===== config.mk =====
export PLATFORM = asap7
export DESIGN_NAME = acc_cpu_gen
export DESIGN_NICKNAME = d
export VERILOG_FILES = /design/src/rtl/acc_cpu_gen.sv
export SDC_FILE = /design/constraint.sdc
export NUM_CORES = 1
export LEC_CHECK = 0
export ABC_AREA = 1
export BUFFER_PORTS_ARGS = -buffer_cell BUFx2_ASAP7_75t_R
export CORE_AREA = 1.5 1.5 13.1 24.7
export CORNER = TC
export CTS_CLUSTER_DIAMETER = 40
export DETAILED_ROUTE_END_ITERATION = 8
export DIE_AREA = 0 0 14.6 26.2
export PLACE_DENSITY = 0.59
export SYNTH_ARGS = -nofsm -noshare
export SYNTH_HDL_FRONTEND = slang
export SYNTH_SLANG_ARGS = --single-unit

===== constraint.sdc =====
# times in ps, capacitances in fF
create_clock -name clk -period 1110 [get_ports clk]
set_input_delay 166.5 -clock clk [delete_from_list [all_inputs] [get_ports clk]]
set_output_delay 166.5 -clock clk [all_outputs]
set_load 1 [all_outputs]

===== src/rtl/acc_cpu_gen.sv =====
// ---------------------------------------------------------------------------
// acc_cpu_gen : parametrised single-accumulator processor.
//
// Fetches one instruction per FETCH/EXEC pair from an external program
// memory over a req/ack handshake, executes it in one EXEC cycle and stops
// for good on HALT (only reset leaves the HALTED state).
//
// Handshake: imem_req is high for every FETCH cycle and imem_addr (= PC) is
// stable for as long as it stays high. An instruction is transferred on
// every clock edge where imem_req and imem_ack are both 1. imem_ack may be
// raised combinationally in the same cycle as the request.
//
// Ports:
//   clk, rstn            clock, synchronous active-low reset
//   imem_req/addr/ack/data  instruction fetch interface
//   pc_dbg, acu_dbg      program counter, accumulator
//   flag_z_dbg, flag_cy_dbg  zero and carry/borrow flags
//   halted               core stopped on HALT
//   retire               one-cycle pulse per executed instruction
//
// Instruction word: {opcode[3:0], ridx[RIDX_W-1:0], imm[DATA_W-1:0]}
// ---------------------------------------------------------------------------
module acc_cpu_gen #(
    parameter int DATA_W = 8,
    parameter int NREGS  = 4,
    parameter int PC_W   = 5,
    localparam int RIDX_W = $clog2(NREGS),
    localparam int IW     = 4 + RIDX_W + DATA_W
) (
    input  logic              clk,
    input  logic              rstn,
    output logic              imem_req,
    output logic [PC_W-1:0]   imem_addr,
    input  logic              imem_ack,
    input  logic [IW-1:0]     imem_data,
    output logic [PC_W-1:0]   pc_dbg,
    output logic [DATA_W-1:0] acu_dbg,
    output logic              flag_z_dbg,
    output logic              flag_cy_dbg,
    output logic              halted,
    output logic              retire
);

    typedef enum logic [1:0] {
        S_FETCH  = 2'd0,
        S_EXEC   = 2'd1,
        S_HALTED = 2'd2
    } state_t;

    state_t              state;
    logic [PC_W-1:0]     pc;
    logic [DATA_W-1:0]   acu;
    logic                z;
    logic                cy;
    logic [IW-1:0]       ir;
    logic [DATA_W-1:0]   regs [NREGS];

    // Instruction fields
    logic [3:0]          op;
    logic [RIDX_W-1:0]   ridx;
    logic [DATA_W-1:0]   imm;
    logic [DATA_W-1:0]   rval;

    assign op   = ir[IW-1 -: 4];
    assign ridx = ir[DATA_W +: RIDX_W];
    assign imm  = ir[DATA_W-1:0];
    assign rval = regs[ridx];

    // Next-state values for the EXEC cycle
    logic [DATA_W-1:0]   acu_n;
    logic                z_n;
    logic                cy_n;
    logic                acu_wr;
    logic                reg_wr;
    logic                jump;
    logic                halt_op;
    logic [DATA_W:0]     wide;
    logic [PC_W-1:0]     pc_n;

    always_comb begin
        acu_n   = acu;
        cy_n    = cy;
        acu_wr  = 1'b0;
        reg_wr  = 1'b0;
        jump    = 1'b0;
        halt_op = 1'b0;
        wide    = '0;
        case (op)
            4'd1: begin acu_n = imm;  acu_wr = 1'b1; end
            4'd2: reg_wr = 1'b1;
            4'd3: begin acu_n = rval; acu_wr = 1'b1; end
            4'd4: begin
                wide   = {1'b0, acu} + {1'b0, rval};
                acu_n  = wide[DATA_W-1:0];
                cy_n   = wide[DATA_W];
                acu_wr = 1'b1;
            end
            4'd5: begin
                // Top bit of the widened difference is the borrow (acu < rval).
                wide   = {1'b0, acu} - {1'b0, rval};
                acu_n  = wide[DATA_W-1:0];
                cy_n   = wide[DATA_W];
                acu_wr = 1'b1;
            end
            4'd6: begin
                wide   = {1'b0, acu} + {1'b0, imm};
                acu_n  = wide[DATA_W-1:0];
                cy_n   = wide[DATA_W];
                acu_wr = 1'b1;
            end
            4'd7:  begin acu_n = acu & rval; cy_n = 1'b0; acu_wr = 1'b1; end
            4'd8:  begin acu_n = acu | rval; cy_n = 1'b0; acu_wr = 1'b1; end
            4'd9:  begin acu_n = acu ^ rval; cy_n = 1'b0; acu_wr = 1'b1; end
            4'd10: jump = 1'b1;
            4'd11: jump = z;    // flags tested with their pre-EXEC value
            4'd12: jump = cy;
            4'd15: halt_op = 1'b1;
            default: ;          // NOP, and 13/14 behave as NOP
        endcase
        z_n  = acu_wr ? (acu_n == '0) : z;
        pc_n = jump ? imm[PC_W-1:0] : pc + PC_W'(1);
    end

    always_ff @(posedge clk) begin
        if (!rstn) begin
            state  <= S_FETCH;
            pc     <= '0;
            acu    <= '0;
            z      <= 1'b0;
            cy     <= 1'b0;
            ir     <= '0;
            halted <= 1'b0;
            retire <= 1'b0;
            for (int i = 0; i < NREGS; i++) begin
                regs[i] <= '0;
            end
        end else begin
            retire <= 1'b0;
            case (state)
                S_FETCH: begin
                    if (imem_ack) begin
                        ir    <= imem_data;
                        state <= S_EXEC;
                    end
                end
                S_EXEC: begin
                    retire <= 1'b1;
                    pc     <= pc_n;
                    acu    <= acu_n;
                    z      <= z_n;
                    cy     <= cy_n;
                    if (reg_wr) begin
                        regs[ridx] <= acu;
                    end
                    if (halt_op) begin
                        state  <= S_HALTED;
                        halted <= 1'b1;
                    end else begin
                        state  <= S_FETCH;
                    end
                end
                S_HALTED: state <= S_HALTED;
                default:  state <= S_FETCH;
            endcase
        end
    end

    // Request is combinational on state so it drops immediately under reset.
    assign imem_req    = rstn && (state == S_FETCH);
    assign imem_addr   = pc;
    assign pc_dbg      = pc;
    assign acu_dbg     = acu;
    assign flag_z_dbg  = z;
    assign flag_cy_dbg = cy;

endmodule


==> summary by stage, run 1 <==
GRT
Summed over all layers, the global routing overflow is 0. The wire length of the first global-routing pass is roughly 3.1 mm. The pin count of the biggest net entering global routing is 33. The total routing resource utilization after global routing is under 10%. The via count of the first global-routing pass came to 5463.

Setup path
Setup slack on the worst reg-to-reg path comes out at 582 ps. STA classifies the critical path startpoint as a flop. The end point of the critical path is flag_z_dbg$_SDFFE_PN0P_. Of all nets on the critical path, the largest fanout is 17. The type of the worst setup path is reg2reg. The endpoint identified for the worst register-to-register timing path is flag_z_dbg$_SDFFE_PN0P_.

At the worst endpoint, the required time is roughly 1200 ps. The number of cells on the worst reg-to-reg path is 16. STA classifies the critical path endpoint as a flop. The data arrival time of the critical path is around 580 ps.

Outcome
The flow ran to the end, and the final reports show no timing, DRC or antenna violations.

Power
Of the total power, the clock network draws between 30% and 40%. The worst-case vdd ir drop is 615 uV. The power density relative to cell area is 2320 nW/um^2.

The fraction of power spent switching nets is between 30% and 40%. The internal portion of the total power is between 100 and 150 uW. The analysis attributes to net switching a power of 69.1 uW. Of the total power, registers draw between 40% and 50%. The leakage power total is 0.0722 uW. Per report_power, the combinational group accounts for between 20% and 30% of the total.

Logic synthesis
The combined area of all synthesized cells is roughly 80 sq um. In this run, synthesis produced a sequential element count of 67. After Yosys synthesis, full adders, half adders and majority gates account for between 1 and 1.5% of the synthesized area.

The post-synthesis instance total is 674. After synthesis, flip-flops and latches occupy between 20% and 30% of the total area. After synthesis, the mean cell area works out to between 0.1 and 0.15 sq um. The most used flip-flop cell after synthesis is DFFHQNx1_ASAP7_75t_R. The post-synthesis share of cell area spent on and, or, nand and nor gates is between 20 and 30%. The area fraction of the dominant cell type after synthesis is 25.0%.

The xor-xnor portion of the synthesized cell area is about 1.4%. The async set-reset flop share out of synthesis is 0%. The combinational family with the most area after synthesis is compound AO/OA/AOI/OAI gates. By area the synthesized netlist is led by DFFHQNx1_ASAP7_75t_R, OAI21x1_ASAP7_75t_R, NOR2x1_ASAP7_75t_R, NAND2x1_ASAP7_75t_R, AOI21x1_ASAP7_75t_R. For this run, the number of Yosys warnings is 1. The unique cell type count in the Yosys netlist is 39. The area fraction in compound gates after synthesis is approximately a third. The cell taking the most area after synthesis is DFFHQNx1_ASAP7_75t_R. Synthesis produced a netlist with a net count of a little under 700.

Routing
After the first detailed-routing iteration, the DRC count stood at 95. The total vias in the final route is ~5800. The routed length per placed instance is about 2.4 microns.

The detail route stage leaves a number of antenna-violating nets equal to 0. The final layout contains routed wiring with a total length of slightly above 2 mm. Using the TritonRoute via totals, the vias-per-cell ratio works out to approximately 6.6.

The count of TritonRoute iterations in the first routing pass is 3. The remaining routing DRC violations is 0.

Timing
The highest clock rate is approximately 1900 MHz. The final critical path takes up 47.5% of the cycle. At the pin with the least slew margin, the transition time is 217 ps. The final critical delay including setup and external delays is approximately 530 ps. Setup violations remaining at the end of the flow were counted as 0.

Adding up every negative setup slack in the final design gives 0 ps. Setup repair after global routing left no endpoint under its margin. Across the routed clock network, the largest skew measured is a little under 4 ps. The number of endpoints with negative hold slack in the final report is 0.

The relative slew slack is between 30% and 40%. The number of pins with negative max-slew slack in the final report is 0.

Placement
In this run, placement finished with an instance count of 850. The count of buffers inserted at the top-level ports is 39. The area of placed instances is just over 80 sq um. The HPWL after detailed placement is approximately 1.7 mm. The final estimated routing congestion in global placement is between 0.5 and 0.6.

Finish
The synthesis-to-layout area growth is 8.27%. The area of combinational cells with multiple inputs is around 50 sq um. The repair_antennas step left the layout with diodes totalling 0.

Across the whole layout, storage elements account for 19.5 sq um. Excluding fillers, the count of instances in the completed layout stands at roughly 870. The cell area after layout is 84.5 sq um. The layout net count is approximately 710. The proportion of layout cells with a drive suffix above 1 is 22.6%. After filler insertion, the fill cell instance count of the layout stands at 1284.

Clocking
The H-tree depth is 3. TritonCTS built the clock tree. The clock network latency to the later pin of the worst-skew pair is between 50 and 60 ps.

CTS saw 67 sinks. The cell sitting at the root of the clock tree is a BUFx8_ASAP7_75t_R. The post-cts hold buffer count is 0. The number of instances resized during post-cts repair is 0. The clock passes through at most 2 buffers. After clock tree synthesis, the setup repair step added 0 buffers. The total CTS buffers is 9. Clock-pin slew was measured on the worst setup and hold paths at around 16 ps.

Flow run
The number of violations of the max-capacitance limit is 0.

Floorplanning
The floorplan step defined a die boundary enclosing roughly 380 sq um. The floorplan has between 80 and 90 rows. In this run the horizontal extent of the chip is ~15 microns. The initial core utilization is approximately 29%. During I/O placement, the number of pins put on the boundary was 40. The overall die height is around 26 microns. The region available for standard cell placement spans about 270 sq um.

Worst hold path
The worst hold path belongs to the class reg2reg.
power groups by stage:
stage | Clock [uW] | Sequential (uW) | Combinational [uW]
after floorplan | 0 | 78.8 | 49.2
after global placement | 0 | 81.8 | 51.3
after detailed placement | 0 | 81.8 | 51.5
after CTS | 66.0 | 79.4 | 51.6
after global routing | 68.4 | 79.5 | 53.8
final | 65.4 | 79.4 | 51.7
worst min-delay path by stage:
| stage | from | end | slack [ps] | cells past startpoint |
|---|---|---|---|---|
| after floorplan | regs[3][4]$_DFFE_PP_ | regs[3][4]$_DFFE_PP_ | 52 | 1 |
| after global placement | regs[3][5]$_DFFE_PP_ | regs[3][5]$_DFFE_PP_ | 53 | 1 |
| after detailed placement | regs[3][5]$_DFFE_PP_ | regs[3][5]$_DFFE_PP_ | 54 | 1 |
| after CTS | regs[3][5]$_DFFE_PP_ | regs[3][5]$_DFFE_PP_ | 54 | 1 |
| after global routing | regs[3][5]$_DFFE_PP_ | regs[3][5]$_DFFE_PP_ | 56 | 1 |
| final | regs[3][5]$_DFFE_PP_ | regs[3][5]$_DFFE_PP_ | 53 | 1 |
cells by family after synthesis:
family	after synthesis
xor gates and xnor gates	7
and+or+nand+nor	232
AOI/OAI and AO/OA	225
adders and majority gates	4
buffers and inverters	139
DFF	67
stage by stage:
stage               power (uW)  setup WS (ps)  hold slack (ps)  utilization [%]
global route               202            558             55.7             31.9
finish                     196            582             53.4             31.9
floorplan                  128            695             52.0                -
detailed placement         133            585             53.5             31.0
CTS                        197            579             53.6             31.9
global placement           133            589             53.3             31.0
worst max-delay path, cell delays in order (launching register included):
cell and delay (ps):
DFFHQNx1_ASAP7_75t_R 128, INVx5_ASAP7_75t_R 66, OAI21x1_ASAP7_75t_R 24, NOR2x1_ASAP7_75t_R 22, OAI21x1_ASAP7_75t_R 20, INVx1_ASAP7_75t_R 21, FAx1_ASAP7_75t_R 54, AO21x1_ASAP7_75t_R 28
NOR2x1_ASAP7_75t_R 13, NAND2x1_ASAP7_75t_R 15, NOR3x1_ASAP7_75t_R 20, NAND2x1_ASAP7_75t_R 19, NOR2x1_ASAP7_75t_R 16, NAND3x1_ASAP7_75t_R 21, NOR2x1_ASAP7_75t_R 16, NAND3x1_ASAP7_75t_R 16
AOI21x1_ASAP7_75t_R 11
metal layers:
| layer | wire (microns) | track usage (%) | share of wire [%] |
|---|---|---|---|
| M7 | 0 | 0 | 0 |
| M6 | 0 | 0 | 0 |
| M5 | 64 | 2.15 | 3.1 |
| M4 | 86 | 1.61 | 4.1 |
| M3 | 1310 | 17.6 | 63 |
| M2 | 616 | 10.3 | 30 |
Yosys cell counts, types with 18 or more instances:
cell	n
BUFx2_ASAP7_75t_R	21
AOI21x1_ASAP7_75t_R	44
NOR2x1_ASAP7_75t_R	67
OA21x2_ASAP7_75t_R	43
AND3x1_ASAP7_75t_R	21
AO21x1_ASAP7_75t_R	33
OR3x1_ASAP7_75t_R	20
OAI21x1_ASAP7_75t_R	64
DFFHQNx1_ASAP7_75t_R	67
INVx1_ASAP7_75t_R	98
NAND2x1_ASAP7_75t_R	63
AND2x2_ASAP7_75t_R	18
layout by cell type, fill, tap and decap left out, drive strengths merged, types with 2 or more instances in the layout:
master  instances
NOR2           76
NAND2          70
FA              4
AOI221          3
AOI22           5
AOI211          4
NOR3            8
OR2             4
AO21           33
BUF            51
INV           110
OA21           43
XOR2            6
AND2           18
OR3            20
AOI21          44
DFFHQN         67
OAI21          64
NAND3           9
AND4            2
OAI22           4
AO32           17
AND3           23
OA211           4
AO22            3
sequential cells by signal (all words and copies together) (netlist names), named ones only:
| name | flops |
|---|---|
| acu_dbg | 8 |
| state | 2 |
| ir | 14 |
| imem_addr | 5 |
| regs | 32 |
| flag_z_dbg | 1 |
| flag_cy_dbg | 1 |
| halted | 1 |
| retire | 1 |
layout make-up:
| cell class | instances | area share [%] |
|---|---|---|
| flip-flops and latches | 67 | 23.1 |
| repair buffers | 40 | 3.47 |
| well taps | 170 | 5.86 |
| clock buffers | 11 | 2.19 |
| clock inverters | 5 | 0.517 |
| multi-input cells | 468 | 59.1 |
| inverters | 105 | 5.71 |
(Power assumes the default switching activity.)
==> run 2: changes to the inputs <==
PLACE_DENSITY = 0.6   (was 0.59)
clock period = 435 ps   (was 1110 ps; I/O delays follow)
==> run 2 against run 1 <==
Against the previous run: non-clock buffer count rose by 41; first-iteration DRC count shrank 33%; critical path depth unchanged; sequential power up 150%; routed wire length decreased by 0.29%; via count increased by 1.5%; critical path type unchanged.
==> summary by stage, run 2 (synthesized netlist as in run 1, its figures left out) <==
Setup path
The kind of cell with the highest combined delay on the critical path is simple AND/OR/NAND/NOR gates. The type of destination of the critical path is a flop. The worst setup path is launched from a flop. The worst register-to-register path ends at flag_z_dbg$_SDFFE_PN0P_. The worst stage delay on the critical path was 56 ps (-71 ps). The most numerous cell type found on the critical path is NOR2x1_ASAP7_75t_R. The worst-case register-to-register setup slack is 14 ps (-568 ps). On the critical path, the stage with the largest delay is an instance of DFFHQNx1_ASAP7_75t_R. The maximum net fanout on the critical path was 16 (-1). The number of buffer and inverter instances along the worst setup path was 2 (unchanged). The logic depth of the worst register-to-register path is 16 (unchanged). The data arrival time of the critical path came to 468 ps (-107 ps). The critical path is of the reg2reg type. The critical path required time is 482 ps (-676 ps). Walking the worst path, the cells encountered are BUFx10, BUFx6f, OAI21x1, NOR2x2, NOR2x2, FAx1, AO21x1, NOR2x1, NAND2x1, NOR3x1, NAND2x1, NOR2x1, NAND3x1, NOR2x1, NAND3x1, AOI21x1.

Worst hold path
The path with the worst hold slack has its endpoint at state[0]$_SDFFE_PN0P_. The source of the worst hold timing path is imem_ack. The path class of the tightest hold or removal check is in2reg. The number of cells on the worst hold path is 2 (+1).

Finish
The number of non-filler instances in the completed layout came to 906 (+4.6%). From synthesis to final layout, the design area changed by 13.2%. The most frequent standard cell in the layout excluding fill and tap cells is INVx1_ASAP7_75t_R.

In the layout the commonest cells are INVx1_ASAP7_75t_R, NOR2x1_ASAP7_75t_R, DFFHQNx1_ASAP7_75t_R. The flip-flop count of the largest register, all copies and words added is 32 (unchanged). The layout net count is 753 (+5.8%). The proportion of layout cells with a drive suffix above 1 is 26.8% (+4.2 points). The antenna diode instance count is 0 (unchanged). Ranked by flip-flop count, first place goes to regs.

GRT
The total routing resource utilization after global routing is 6.69% (about the same). The routing usage on M4 is 1.63% (+0.021 points). The leftover overflow at the end of global routing is 0 (unchanged). The via count of the first global-routing pass is 5513 (+0.92%). The M2 usage in global routing was 10.2% (-0.12 points). The routing usage on M3 is 17.8% (+0.15 points). The peak-usage layer in the global routing report is M3. The wire length of the first global-routing pass is 3.07 mm (+0.69%). The pin count of the biggest net entering global routing is 29 (-12%).

Floorplanning
The area enclosed by the die boundary came to 383 sq um (unchanged). The overall die height is 26.2 microns (unchanged). The area of the placeable core was 265 sq um (unchanged). The count of boundary I/O pins is 40 (unchanged). The die extent in x is 14.6 microns (unchanged). The number of rows in the core area is 85 (unchanged). The initial core utilization is 29.4% (unchanged).

Routing
The total vias in the final route is 5838 (+1.5%). The final routed wirelength across all metal layers is 2.07 mm (-0.29%). The count of TritonRoute iterations in the first routing pass is 3 (unchanged).

The remaining routing DRC violations is 0 (unchanged). The starting DRC count in detailed routing came to 64 (-33%). The count of nets left with antenna violations after detail routing is 0 (unchanged). The routed length per placed instance came to 2.29 microns (-4.7%). The via density per instance is 6.44 (-3.0%).

Clocking
The number of sinks handled by clock tree synthesis is 67 (unchanged). The total CTS buffers came to 9 (unchanged). The H-tree depth came to 3 (unchanged). The post-cts hold buffer count is 0 (unchanged). TritonCTS built the clock tree. The maximum buffer depth of the clock tree is 2 (unchanged). The clock tree root buffer cell is BUFx8_ASAP7_75t_R. The clock network latency to the later pin of the worst-skew pair is 55 ps (about the same).

The clock-pin transition on the worst setup and hold timing paths is 16 ps (about the same).

Timing
The count of final setup violators is 0 (unchanged). The number of endpoints with negative hold slack in the final report is 0 (unchanged). The part of the cycle the worst path needs was 96.8% (+49 points). The final critical delay including setup and external delays is 421 ps (-107 ps). The worst-margin pin slew was 142 ps (-75.2 ps). The final setup skew is 3.63 ps (-0.289 ps).

The number of pins with negative max-slew slack in the final report is 0 (unchanged). The final sum of negative setup slack came to 0 ps (unchanged). The highest clock rate came to 2380 MHz (+25%). The setup slack after layout is 14.0 ps (-568 ps).

The relative slew slack is 55.6% (+24 points).

Placement
The number of placed cells counting well taps came to 882 (+3.8%). The final estimated routing congestion in global placement is 0.582 (-0.26%). The HPWL after detailed placement is 1.73 mm (+0.94%). The count of buffers inserted at the top-level ports is 39 (unchanged). The worst slack after detailed placement is 5.80 ps (-580 ps).

Power
The power density relative to cell area is 5750 nW/um^2 (+150%). The leakage power total is 0.0791 uW (+9.6%). The worst-case vdd ir drop was 1480 uV (+140%).

Outcome
The flow ran to the end, and the final reports show no timing, DRC or antenna violations.

Flow run
The number of violations of the max-capacitance limit is 0 (unchanged).
[run 2: cell types whose count changed in the layout (fill, tap and decap cells not counted), sizes merged]
| cell | delta |
|---|---|
| INV | -4 |
| BUF | +44 |
[run 2: cell type report]
| cell class | instances | area (sq um) |
|---|---|---|
| sequential | 67 | 19.5 |
| multi-input combinational | 468 | 50.0 |
| clock buffer | 14 | 2.16 |
| timing repair buffer | 81 | 6.87 |
| fill | 1282 | 177 |
| clock inverter | 1 | 0.0729 |
| tap | 170 | 4.96 |
| inverter | 105 | 4.83 |
[run 2: worst max path at each step]
| stage | start | end | slack [ps] | cells past startpoint |
|---|---|---|---|---|
| 2_1_floorplan | flop | flag_z_dbg$_SDFFE_PN0P_ | 20 | 18 |
| 3_3_place_gp | flop | flag_z_dbg$_SDFFE_PN0P_ | 9 | 15 |
| 3_5_place_dp | flop | flag_z_dbg$_SDFFE_PN0P_ | 6 | 17 |
| 4_1_cts | flop | flag_z_dbg$_SDFFE_PN0P_ | 3 | 17 |
| 5_1_grt | flop | flag_z_dbg$_SDFFE_PN0P_ | -0.3 | 17 |
| 6_report | flop | flag_z_dbg$_SDFFE_PN0P_ | 14 | 16 |
[run 2: routing by layer]
metal	part of all wire [%]	vias to the layer above	wire, microns
M7	0	-	0
M6	0	0	0
M5	2.8	0	59
M4	4.8	26	100
M3	63	212	1310
M2	29	3251	598
M1	-	2349	-
[run 2: what timing repair did]
| item | CTS | global route |
|---|---|---|
| setup endpoints to repair | 0 | 2 |
| setup buffers | 0 | 9 |
| resized for setup | 0 | 3 |
[run 2: report_power, final]
group          internal (uW)  switching (uW)
combinational           55.9            92.3
clock                   93.4            69.6
sequential               191            7.01
total                    340             169
[run 2: through the flow]
stage,util [%],hold WS (ps),area (sq um),total power [uW]
2_1_floorplan,-,52.0,78.1,326
3_3_place_gp,32.1,53.1,85.2,347
3_5_place_dp,32.1,53.4,85.2,347
4_1_cts,33.0,28.8,87.4,507
5_1_grt,33.3,27.7,88.4,523
6_report,33.3,30.9,88.4,509
